`config.mk`:
```
export PLATFORM = asap7
export DESIGN_NAME = plru_tree_set_ctrl
export DESIGN_NICKNAME = d
export VERILOG_FILES = /design/src/rtl/plru_tree_set_ctrl.sv
export SDC_FILE = /design/constraint.sdc
export NUM_CORES = 1
export LEC_CHECK = 0
export ABC_AREA = 1
export BUFFER_PORTS_ARGS = -buffer_cell BUFx2_ASAP7_75t_R
export CORE_MARGIN = 3
export CORE_UTILIZATION = 26
export CORNER = TC
export CTS_CLUSTER_DIAMETER = 15
export CTS_CLUSTER_SIZE = 10
export DETAILED_ROUTE_END_ITERATION = 6
export HOLD_SLACK_MARGIN = 12.0
export MAX_ROUTING_LAYER = M5
export PLACE_DENSITY = 0.38
export SKIP_CTS_REPAIR_TIMING = 1
export SYNTH_ARGS = -nofsm -noshare
export SYNTH_HDL_FRONTEND = slang
export SYNTH_SLANG_ARGS = --single-unit
```
`constraint.sdc`:
```
# times in ps, capacitances in fF
create_clock -name clk_i -period 680 [get_ports clk_i]
set_clock_uncertainty 15 [all_clocks]
set_input_delay 34 -clock clk_i [delete_from_list [all_inputs] [get_ports clk_i]]
set_output_delay 34 -clock clk_i [all_outputs]
set_load 3 [all_outputs]
```
`src/rtl/plru_tree_set_ctrl.sv`:
```
// Multi-set tree pseudo-LRU controller: one (WAYS-1)-bit tree per set, updated from access maps,
// with a registered victim response (invalid-way priority, lock-aware tree walk).
`timescale 1ns/1ps
module plru_tree_set_ctrl #(
    parameter int WAYS           = 8,
    parameter int SETS           = 64,
    parameter int UPDATE_ON_VICT = 0,
    localparam int SET_W         = (SETS > 1) ? $clog2(SETS) : 1,
    localparam int WAY_W         = $clog2(WAYS)
) (
    input  logic             clk_i,
    input  logic             rstn_i,
    input  logic             flush_i,
    input  logic             access_vld_i,
    input  logic [SET_W-1:0] access_set_i,
    input  logic [WAYS-1:0]  access_map_i,
    input  logic             vreq_vld_i,
    output logic             vreq_rdy_o,
    input  logic [SET_W-1:0] vreq_set_i,
    input  logic [WAYS-1:0]  vreq_valid_map_i,
    input  logic [WAYS-1:0]  vreq_lock_map_i,
    output logic             vrsp_vld_o,
    input  logic             vrsp_rdy_i,
    output logic [WAY_W-1:0] vrsp_way_o,
    output logic [WAYS-1:0]  vrsp_onehot_o,
    output logic             vrsp_all_locked_o
);

    localparam int NODES = WAYS - 1;
    localparam logic [SET_W:0] SETS_L = (SET_W + 1)'(SETS);

    // Ways covered by the low (hi=0) or high (hi=1) child of a heap-ordered node.
    function automatic logic [WAYS-1:0] node_mask(input int node, input logic hi);
        int depth;
        int span;
        int base;
        depth = 0;
        for (int l = 0; l < WAY_W; l++)
            if (node >= (1 << l) - 1) depth = l;
        span = WAYS >> depth;
        base = (node - ((1 << depth) - 1)) * span + (hi ? span / 2 : 0);
        node_mask = '0;
        for (int w = 0; w < WAYS; w++)
            if (w >= base && w < base + span / 2) node_mask[w] = 1'b1;
    endfunction

    logic [NODES-1:0] tree_q [SETS];
    logic [NODES-1:0] tree_d [SETS];

    logic             vrsp_vld_q, vrsp_vld_d;
    logic [WAY_W-1:0] vrsp_way_q, vrsp_way_d;
    logic [WAYS-1:0]  vrsp_onehot_q, vrsp_onehot_d;
    logic             vrsp_all_locked_q, vrsp_all_locked_d;

    logic             vreq_acc;
    logic             vict_upd;
    logic             same_set;
    logic             all_locked;
    logic [WAYS-1:0]  free_map;
    logic [WAYS-1:0]  vict_oh;
    logic [WAYS-1:0]  acc_map;
    logic [WAY_W-1:0] vict_way;
    logic [WAY_W:0]   walk_node;
    logic             walk_dir;
    logic [NODES-1:0] acc_cur, vic_cur;
    logic [NODES-1:0] acc_flip, vic_flip;
    logic [NODES-1:0] lo_lk, hi_lk;

    assign vreq_rdy_o = ~flush_i & (~vrsp_vld_q | vrsp_rdy_i);
    assign vreq_acc   = vreq_vld_i & vreq_rdy_o;
    assign acc_cur    = tree_q[access_set_i];
    assign vic_cur    = tree_q[vreq_set_i];
    assign same_set   = access_vld_i & (access_set_i == vreq_set_i);
    assign free_map   = ~vreq_valid_map_i & ~vreq_lock_map_i;
    assign all_locked = &vreq_lock_map_i;
    assign vict_upd   = (UPDATE_ON_VICT != 0) & vreq_acc & ~all_locked;
    // A same-set victim update is folded into the access map so one update covers both.
    assign acc_map    = access_map_i | ((vict_upd & same_set) ? vict_oh : '0);

    for (genvar gi = 0; gi < NODES; gi++) begin : g_node
        localparam logic [WAYS-1:0] LO_M = node_mask(gi, 1'b0);
        localparam logic [WAYS-1:0] HI_M = node_mask(gi, 1'b1);
        assign acc_flip[gi] = acc_cur[gi] ? |(acc_map & HI_M) : |(acc_map & LO_M);
        assign vic_flip[gi] = vic_cur[gi] ? |(vict_oh & HI_M) : |(vict_oh & LO_M);
        assign lo_lk[gi]    = &(vreq_lock_map_i | ~LO_M);
        assign hi_lk[gi]    = &(vreq_lock_map_i | ~HI_M);
    end

    always_comb begin
        vict_way  = '0;
        walk_node = '0;
        walk_dir  = 1'b0;
        if (|free_map) begin
            for (int w = WAYS - 1; w >= 0; w--)
                if (free_map[w]) vict_way = WAY_W'(w);
        end else if (!all_locked) begin
            for (int d = 0; d < WAY_W; d++) begin
                walk_dir = vic_cur[walk_node[WAY_W-1:0]];
                if (walk_dir ? hi_lk[walk_node[WAY_W-1:0]] : lo_lk[walk_node[WAY_W-1:0]])
                    walk_dir = ~walk_dir;
                walk_node = {walk_node[WAY_W-1:0], 1'b0} + (WAY_W + 1)'(1) + (WAY_W + 1)'(walk_dir);
            end
            vict_way = WAY_W'(walk_node - (WAY_W + 1)'(NODES));
        end
        vict_oh           = '0;
        vict_oh[vict_way] = ~all_locked;
    end

    always_comb begin
        tree_d = tree_q;
        if (flush_i) begin
            for (int s = 0; s < SETS; s++) tree_d[s] = '0;
        end else begin
            if (vict_upd && !same_set) tree_d[vreq_set_i] = vic_cur ^ vic_flip;
            if (access_vld_i) tree_d[access_set_i] = acc_cur ^ acc_flip;
        end
    end

    always_comb begin
        vrsp_vld_d        = vrsp_vld_q;
        vrsp_way_d        = vrsp_way_q;
        vrsp_onehot_d     = vrsp_onehot_q;
        vrsp_all_locked_d = vrsp_all_locked_q;
        if (vreq_acc) begin
            vrsp_vld_d        = 1'b1;
            vrsp_way_d        = vict_way;
            vrsp_onehot_d     = vict_oh;
            vrsp_all_locked_d = all_locked;
        end else if (vrsp_rdy_i) begin
            vrsp_vld_d = 1'b0;
        end
    end

    always_ff @(posedge clk_i or negedge rstn_i) begin
        if (!rstn_i) begin
            for (int s = 0; s < SETS; s++) tree_q[s] <= '0;
            vrsp_vld_q        <= 1'b0;
            vrsp_way_q        <= '0;
            vrsp_onehot_q     <= '0;
            vrsp_all_locked_q <= 1'b0;
        end else begin
            tree_q            <= tree_d;
            vrsp_vld_q        <= vrsp_vld_d;
            vrsp_way_q        <= vrsp_way_d;
            vrsp_onehot_q     <= vrsp_onehot_d;
            vrsp_all_locked_q <= vrsp_all_locked_d;
        end
    end

    assign vrsp_vld_o        = vrsp_vld_q;
    assign vrsp_way_o        = vrsp_way_q;
    assign vrsp_onehot_o     = vrsp_onehot_q;
    assign vrsp_all_locked_o = vrsp_all_locked_q;

    a_access_set_range : assert property (@(posedge clk_i) disable iff (!rstn_i)
        access_vld_i |-> ({1'b0, access_set_i} < SETS_L));
    a_vreq_set_range : assert property (@(posedge clk_i) disable iff (!rstn_i)
        vreq_vld_i |-> ({1'b0, vreq_set_i} < SETS_L));

endmodule
```
# Yosys cells after proc, flatten, opt, wreduce, memory -nomap -nowiden
# Index checks and enable logic that the tools add are counted.
dict set report op_classes {
  n_addsub 6
  n_lt_le_gt_ge 7
  n_mux 57
  bitwise 16
  n_reduce_logical 17
}
# operator n
set ops {}
lappend ops {{2-to-1 mux 448 bit} 3}
lappend ops {{bitwise mux 448 bit} 1}
lappend ops {{binary-select mux 7 bit (select 6 bit)} 2}
lappend ops {{demux 7 bit (select 6 bit)} 1}
lappend ops {{2-to-1 mux 7 bit} 5}
lappend ops {{2-to-1 mux 3 bit} 10}
lappend ops {{2-to-1 mux 1 bit} 28}
lappend ops {{binary-select mux 1 bit (select 3 bit)} 6}
lappend ops {{AND 8 bit} 2}
lappend ops {{inverter 8 bit} 2}
lappend ops {{greater-or-equal comparator 7 bit (second input constant)} 2}
lappend ops {{inverter 6 -> 7 bit} 2}
lappend ops {{< comparator 3 x 4 -> 1 bit (second input constant)} 2}
lappend ops {{AND reduction 2 bit} 4}
lappend ops {{AND reduction 4 bit} 2}
lappend ops {{AND reduction 8 bit} 1}
lappend ops {{OR reduction 2 bit} 4}
lappend ops {{OR reduction 4 bit} 2}
lappend ops {{OR reduction 8 bit} 1}
lappend ops {{< comparator 7 x 1 -> 1 bit (second input constant)} 1}
lappend ops {{XOR 7 bit} 1}
lappend ops {{adder 3 x 1 -> 3 bit} 2}
lappend ops {{adder 3 x 1 -> 3 bit (second input constant)} 2}
lappend ops {{inverter 1 bit} 6}
lappend ops {{9 further kinds} 11}
dict set report word_totals {
  regBits 461
  inputBits 42
  out_inout_bits 14
}

# Depth between registers and ports, before layout
# Gate-level depths: netlist of the first run.
dict set report depth {
  word_depth 31
  depth_mapped 24
  ltp_nobuf 21
}

# Least setup slack after synthesis of the first run
# No wires, ideal clock.
dict set report synth_path {
  path_kind {in2reg}
  from {input vreq_set_i[1]}
  to {register vrsp_onehot_q[1] (netlist: vrsp_onehot_o[1])}
  setup_ps 24.2
  arrival_time_ps 466.6
  required_ps 640.8
  setup_slack_ps 174.2
  cell_stages 20
  path_buffers 2
  cell_sequence {BUFx4f > INVx3 > BUFx4f > NAND3x1 > AND2x2 > OAI21x1 > AOI21x1 > OAI21x1 > NAND3x1 > AOI21x1 > NOR2x2 > NAND2x2 > AOI21x1 > NOR2x2 > NAND2x1 > NAND2x1 > AND2x4 > OAI21x1 > NAND2x2 > OAI21x1}
}
dict set report synth_via {
  elab_chain_len 31
  word_cells_on_any_way 45
  classes_between {6 x add/sub; 2 x order compare; 31 x mux; 5 x bitwise; 1 x reduce/logical}
}
# element line
set synth_lines {}
lappend synth_lines {{start: declaration} 19} ;# input logic [SET_W-1:0] vreq_set_i,
lappend synth_lines {{inverter 6 -> 7 bit *} --}
lappend synth_lines {{binary-select mux 7 bit (select 6 bit) *} 72} ;# assign vic_cur = tree_q[vreq_set_i];
lappend synth_lines {{2-to-1 mux 7 bit (not written as such) * (2 in a row)} 72}
lappend synth_lines {{2-to-1 mux 1 bit / inverter 1 bit (equally long branches)} {99, 100}}
lappend synth_lines {{2-to-1 mux 1 bit} 99} ;# if (walk_dir ? hi_lk[walk_node[WAY_W-1:0]] : lo_lk[walk_node[WAY_W-1:0]])
lappend synth_lines {{2-to-1 mux 1 bit} 96} ;# end else if (!all_locked) begin
lappend synth_lines {{2-to-1 mux 1 bit} 93} ;# if (|free_map) begin
lappend synth_lines {{adder 1 x 1 -> 2 bit} 101} ;# walk_node = {walk_node[WAY_W-1:0], 1'b0} + (WAY_W + 1)'(1) + (WAY_W + 1)'(walk_dir);
lappend synth_lines {{[... 14 more ...]} --}
lappend synth_lines {{subtractor 3 bit *} 103} ;# vict_way = WAY_W'(walk_node - (WAY_W + 1)'(NODES));
lappend synth_lines {{2-to-1 mux 3 bit *} 96}
lappend synth_lines {{2-to-1 mux 3 bit *} 93}
lappend synth_lines {{< comparator 3 x 4 -> 1 bit (not written as such) / greater-or-equal comparator 3 x 1 -> 1 bit (equally long branches)} 106} ;# vict_oh[vict_way] = ~all_locked;
lappend synth_lines {{logical AND 1 bit (not written as such)} 106}
lappend synth_lines {{2-to-1 mux 1 bit (not written as such)} 106}
lappend synth_lines {{demux 1 bit (select 3 bit) *} 106}
lappend synth_lines {{AND 8 bit (no line) *} --}
lappend synth_lines {{end signal: assignment} 145} ;# vrsp_onehot_q <= vrsp_onehot_d;
lappend synth_lines {{end: declaration} 52} ;# logic [WAYS-1:0] vrsp_onehot_q, vrsp_onehot_d;
# Mark *: on every way between the ends. The rest lies on a longest branch, timed or not. The select of a mux whose other input is x is not followed.
# A chain may end at the register's enable or synchronous reset.

# Worst setup path after layout of the first run
dict set report layout_path {
  from {register tree_q[28] (netlist bit)}
  to {register vrsp_onehot_q[5] (netlist: vrsp_onehot_o[5])}
}
dict set report layout_via {
  elab_chain_len 30
  word_cells_on_any_way 44
  classes_between {6 x add/sub; 2 x order compare; 31 x mux; 4 x bitwise; 1 x reduce/logical}
}
# element line
set layout_lines {}
lappend layout_lines {{start: declaration} 47} ;# logic [NODES-1:0] tree_q [SETS];
lappend layout_lines {{start signal: assignment} 142} ;# tree_q <= tree_d;
lappend layout_lines {{binary-select mux 7 bit (select 6 bit) *} 72}
lappend layout_lines {{2-to-1 mux 7 bit (not written as such) * (2 in a row)} 72}
lappend layout_lines {{2-to-1 mux 1 bit / inverter 1 bit (equally long branches)} {99, 100}}
lappend layout_lines {{2-to-1 mux 1 bit} 99}
lappend layout_lines {{2-to-1 mux 1 bit} 96}
lappend layout_lines {{2-to-1 mux 1 bit} 93}
lappend layout_lines {{adder 1 x 1 -> 2 bit} 101}
lappend layout_lines {{binary-select mux 1 bit (select 3 bit) (on tied branches)} {99, 98}}
lappend layout_lines {{[... 13 more ...]} --}
lappend layout_lines {{subtractor 3 bit *} 103}
lappend layout_lines {{2-to-1 mux 3 bit *} 96}
lappend layout_lines {{2-to-1 mux 3 bit *} 93}
lappend layout_lines {{< comparator 3 x 4 -> 1 bit (not written as such) / greater-or-equal comparator 3 x 1 -> 1 bit (equally long branches)} 106}
lappend layout_lines {{logical AND 1 bit (not written as such)} 106}
lappend layout_lines {{2-to-1 mux 1 bit (not written as such)} 106}
lappend layout_lines {{demux 1 bit (select 3 bit) *} 106}
lappend layout_lines {{AND 8 bit (no line) *} --}
# Marks and branches as above.

==> results.sh, run 1 <==
export IMPL_status="finished, final reports clean"
export IMPL_crit_buf_inv=5
export IMPL_slew_violations=0
export IMPL_setup_viol=0
export IMPL_crit_type="reg -> reg"
export IMPL_synth_distinct_cells=38
export IMPL_synth_seq_cells=461
export IMPL_fillers=8005
export IMPL_area_growth_syn_to_layout_pct=10.08
export IMPL_hold_viol=0
export IMPL_hold_slack_ps=18.94
export IMPL_syn_instance_count=3303
export IMPL_wl_m4_um=951
export IMPL_internal_power_mw=1.056
export IMPL_synth_largest_area_cell="DFFASRHQNx1"
export IMPL_startpoint_type="register"
export IMPL_cts_sinks=461
export IMPL_fp_dieH_um=47.23
export IMPL_root_buffer="BUFx8"
export IMPL_synth_common_cells="INVx1 (547), DFFASRHQNx1 (461), OAI22x1 (436)"
export IMPL_wl_um=17190
export IMPL_synthTopCellsByArea="DFFASRHQNx1 (40%), OAI22x1 (14%), AO21x1 (8.2%)"
export IMPL_synth_most_common_cell="INVx1"
export IMPL_clkPwrFrac_pct=51.8
export IMPL_grt_max_degree=111
export IMPL_slowest_stage="DFFASRHQNx1"
export IMPL_p_switching_mw=0.5860
export IMPL_synthFlopType="DFFASRHQNx1"
export IMPL_power_frac_comb_pct=20.4
export IMPL_max_stage_delay_ps=64
export IMPL_grt_overflow=0
export IMPL_wl_m2_um=7644
export IMPL_avgSynthCellArea_um2=0.1338
export IMPL_cp_end_kind="register"
export IMPL_cts_made_buffers=52
export IMPL_dp_final_hpwl_um=11620
export IMPL_switching_share_pct=35.68
export IMPL_worst_pin_slew_ps=261.2
export IMPL_postRouteAntennaNets=0
export IMPL_first_pass_iters=4
export IMPL_detail_route_wl_per_cell_um=4.198
export IMPL_grt_pass1_vias=29010
export IMPL_ys_warn_count=1
export IMPL_globalRouteTotalUtil_pct=11.44
export IMPL_fmax_mhz=1618
export IMPL_num_nets_final=3758
export IMPL_period_minus_slack_ps=618.0
export IMPL_dr_wl_m3_um=8318
export IMPL_period_share_pct=90.89
export IMPL_path_common_cell="AOI21x1"
export IMPL_required_ps=747
export IMPL_grt_setup_unrepaired="false"
export IMPL_cp_arrival_ps=685
export IMPL_htreeDepth=2
export IMPL_crit_chain="INVx1 -> AOI21x1 -> AOI21x1 -> AND2x2 -> OAI21x1 -> AOI21x1 -> OAI21x1 -> NAND3x1 -> AOI21x1 -> NOR2x2 -> NAND2x1 -> AOI21x1 -> AOI22x1 -> BUFx2 -> NAND2x1 -> AND2x4 -> OAI21x1 -> BUFx2 -> BUFx2 -> NAND2x2 -> AOI21x1 -> BUFx2"
export IMPL_maxCapViolations=0
export IMPL_start_util_pct=26.31
export IMPL_tns_ps=0
export IMPL_crit_fanout=5
export IMPL_critPathTopFamily="compound AO/OA/AOI/OAI gates"
export IMPL_drive_gt1_share_pct=11.08
export IMPL_mappedNetlistArea_um2=441.9
export IMPL_clkTransAtPathRegs_ps=12
export IMPL_cts_buffer_depth=3
export IMPL_vdd_drop_max_mv=1.894
export IMPL_grt_pass1_wl_um=22960
export IMPL_seq_area_frac_synth_pct=39.54
export IMPL_async_flop_share_pct=100.0
export IMPL_gp_congestion=0.6454
export IMPL_clock_latency_ps=108
export IMPL_core_um2=1680
export IMPL_p_seq_share_pct=27.8
export IMPL_dieArea_um2=2230
export IMPL_diodes=0
export IMPL_cts_tree="done"
export IMPL_drc=0
export IMPL_vias=35810
export IMPL_power_density_nw_per_um2=3376
export IMPL_via_per_inst=8.744
export IMPL_min_path_type="in -> async"
export IMPL_drt_iter0_markers=700
export IMPL_p_leak_nw=337.3
export IMPL_rows=151
export IMPL_die_w_um=47.23
export IMPL_io_pins=56
export IMPL_synth_top_cell_area_share_pct=39.54
export IMPL_numPortBuffers=55
export IMPL_relSlewSlack_pct=18.37
power groups by stage:
stage | clock network [mW] | logic, mW | registers (mW)
final | 0.851 | 0.335 | 0.457
after global placement | 0 | 0.321 | 0.466
after global routing | 0.893 | 0.349 | 0.457
after detailed placement | 0 | 0.320 | 0.466
after floorplan | 0 | 0.241 | 0.465
after CTS | 0.862 | 0.321 | 0.457
layer usage:
layer / global-route usage, % / part of all wire, % / vias to the layer above
M1: - / - / 11730
M2: 22.33 / 44 / 22210
M3: 17.79 / 48 / 1703
M4: 1.337 / 5.5 / 160
M5: 1.101 / 1.6 / 0
M6: - / 0 / 0
M7: - / 0 / -
kinds of logic (layout without fill, tap and decap cells):
family | Yosys count | after routing | synth area share (%)
buf+inv | 898 | 852 | 11.52
flops | 461 | 461 | 39.54
simple gates | 566 | 566 | 11.58
compound gates | 1377 | 1377 | 37.34
other cells | 1 | 461 | 0.009897
worst paths after layout:
kind,from,to,slack [ps],cells after the start
min in group clk_i,flush_i,tree_q[253],20,4
max,tree_q[28],vrsp_onehot_o[5],62,22
min,rstn_i,tree_q[155],19,6
min reg2reg,vrsp_way_o[0],vrsp_way_o[0],42,1
max in group asynchronous,rstn_i,tree_q[443],357,8
max reg2reg,tree_q[28],vrsp_onehot_o[5],62,22
cell usage in the layout (no fill, tap or decap), types with 41 or more instances in the layout:
cell type,instances
OAI21x1,131
OA21x2,50
OR3x1,81
BUFx16f,48
AO21x1,411
AND3x1,87
OR4x1,52
INVx1,547
TIEHIx1,461
OAI22x1,436
BUFx3,68
NOR2x1,189
DFFASRHQNx1,461
BUFx2,123
AOI21x1,103
BUFx6f,41
AO22x1,204
NAND2x1,102
registers in the layout, summed over array words and instances (netlist names):
register,count
tree_q,448
vrsp_onehot_o,8
vrsp_way_o,3
vrsp_all_locked_o,1
vrsp_vld_o,1
through the flow:
stage	std cells	setup WS, ps	area [um2]	total power [mW]	utilization [%]
after global routing	4095	35.04	486.5	1.698	28.96
after floorplan	3763	174.2	462.1	0.7060	-
after CTS	4022	99.02	480.8	1.639	28.62
after detailed placement	3967	29.60	464.1	0.7861	27.63
final	4095	61.95	486.5	1.642	28.96
after global placement	3967	27.34	464.1	0.7865	27.63
cell type report:
type	count	area, um2	area share [%]
Multi-Input combinational cell	1943	216.2	44.45
Sequential cell	461	174.8	35.92
Inverter	555	24.52	5.041
Timing Repair Buffer	242	23.14	4.756
Tie cell	461	20.16	4.145
Clock buffer	54	16.34	3.360
Tap cell	378	11.02	2.266
Clock inverter	1	0.3208	0.06593
tightest hold or removal path, stage by stage:
cell	delay (ps)
BUFx2	13
BUFx2	15
BUFx2	16
BUFx8	20
BUFx2	16
BUFx2	64
Note: power is estimated with default switching activity, not from simulation.
==> run 2: changes to the inputs <==
Clock period 680 ps to 803 ps, I/O delays scaled along.
==> run 2 against run 1 <==
Net effect: worst hold slack better by 2.1 ps; setup slack better by 45 ps; final area is 0.61% lower; wire length is 2.4% higher; cell count is 0.54% lower; count of clock-buffer cells in the layout stayed put; via count is 1.3% lower; critical path depth is 4 higher; non-clock buffer count is 22 lower; clock power is 15% lower; power is 15% lower; first-iteration DRC count is 10% higher; critical path type is now in -> reg; largest power group unchanged.
==> results.sh, run 2 (same netlist as run 1, synthesis figures left out) <==
export IMPL_grt_overflow=0
export IMPL_grt_setup_unrepaired="false"
export IMPL_startpoint_type="input pin"
export IMPL_cp_end_kind="register"
export IMPL_fmax_mhz=1436
export IMPL_drt_iter0_markers=770
export IMPL_crit_fanout=90
export IMPL_htreeDepth=2
export IMPL_grt_pass1_wl_um=23400
export IMPL_setup_viol=0
export IMPL_maxCapViolations=0
export IMPL_tns_ps=0
export IMPL_p_leak_nw=333.8
export IMPL_period_share_pct=86.74
export IMPL_cp_arrival_ps=764
export IMPL_cts_tree="done"
export IMPL_grt_pass1_vias=29010
export IMPL_worst_pin_slew_ps=318.3
export IMPL_num_nets_final=3736
export IMPL_path_common_cell="OAI21x1"
export IMPL_diodes=0
export IMPL_slowest_stage="INVx8"
export IMPL_hold_viol=0
export IMPL_first_pass_iters=4
export IMPL_drc=0
export IMPL_period_minus_slack_ps=696.5
export IMPL_cts_made_buffers=52
export IMPL_largest_register_ff_count=448
export IMPL_start_util_pct=26.31
export IMPL_max_stage_delay_ps=79
export IMPL_min_path_type="in -> reg"
export IMPL_io_pins=56
export IMPL_finish_instance_area_um2=483.5
export IMPL_numPortBuffers=55
export IMPL_total_power_mw=1.388
export IMPL_status="finished, final reports clean"
export IMPL_slew_violations=0
export IMPL_grt_max_degree=117
export IMPL_dpl_cell_area_um2=461.9
export IMPL_cts_sinks=461
export IMPL_drive_gt1_share_pct=10.55
export IMPL_relSlewSlack_pct=0.5300
export IMPL_vdd_drop_max_mv=1.598
export IMPL_vias=35350
export IMPL_power_density_nw_per_um2=2871
export IMPL_gp_congestion=0.6492
export IMPL_via_per_inst=8.679
export IMPL_dieArea_um2=2230
export IMPL_final_common_cell="INVx1"
export IMPL_dp_final_hpwl_um=11820
export IMPL_regMostFlops="tree_q"
export IMPL_core_um2=1680
export IMPL_wl_um=17610
export IMPL_cts_buffer_depth=3
export IMPL_clkTransAtPathRegs_ps=11
export IMPL_die_w_um=47.23
export IMPL_clock_latency_ps=109
export IMPL_globalRouteTotalUtil_pct=11.74
export IMPL_final_util_pct=28.78
export IMPL_fp_dieH_um=47.23
export IMPL_required_ps=870
export IMPL_rows=151
export IMPL_crit_type="in -> reg"
export IMPL_mostFrequentLayoutCells="INVx1 (547), DFFASRHQNx1 (461), TIEHIx1 (461), OAI22x1 (436), AO21x1 (411)"
export IMPL_postRouteAntennaNets=0
export IMPL_detail_route_wl_per_cell_um=4.323
export IMPL_area_growth_syn_to_layout_pct=9.409
export IMPL_root_buffer="BUFx8"
## run 2: cell count changes in the layout (fill, tap and decap cells not counted), sizes merged
cell,delta
INV,+1
BUF,-22
CKINVDC,-1
## run 2: path summary, 6_finish.rpt
check | start | to | slack (ps) | cells after the start
max in group asynchronous | rstn_i | tree_q[5] | 622 | 7
hold reg to reg | tree_q[311] | tree_q[311] | 43 | 1
setup reg to reg | tree_q[49] | vrsp_onehot_o[1] | 160 | 24
min in group asynchronous | rstn_i | tree_q[348] | 24 | 6
hold / removal | vreq_lock_map_i[5] | vrsp_all_locked_o | 21 | 5
setup / recovery | vreq_set_i[0] | vrsp_onehot_o[1] | 107 | 26
## run 2: worst max-delay path: cells and delay by family
family | cells | cell delay [ps]
compound gates | 10 | 195
buf+inv | 9 | 281
simple gates | 7 | 149
## run 2: report_power, final
group          internal [mW]  switching [mW]
clock                  0.433           0.289
sequential             0.382         0.00519
combinational         0.0789           0.200
total                  0.893           0.494
## run 2: cell type report
cell class | instances | area, um2
Fill cell | 7943 | 1196
Multi-Input combinational cell | 1943 | 216.2
Sequential cell | 461 | 174.8
Inverter | 555 | 24.52
Timing Repair Buffer | 220 | 20.27
Tie cell | 461 | 20.16
Clock buffer | 54 | 16.45
Tap cell | 378 | 11.02
Clock inverter | 1 | 0.1166
## run 2: per-layer routing
metal  global-route usage [%]  up-vias  share of wire [%]  routed length, um
M7                          -        -                  0                  0
M6                          -        0                  0                  0
M5                      1.180        0                1.8                317
M4                      2.201      156                7.1               1245
M3                      18.13     1796                 48               8517
M2                      22.22    21710                 43               7529
M1                          -    11690                  -                  -
## run 2: metrics by stage
step           cells  setup WS, ps  hold slack (ps)
6_report        4073         106.5            21.01
5_1_grt         4073         101.1            13.71
4_1_cts         4005         203.9           -75.92
3_5_place_dp    3950         84.42            42.63
3_3_place_gp    3950         85.49            42.69
2_1_floorplan   3763         291.0            3.987
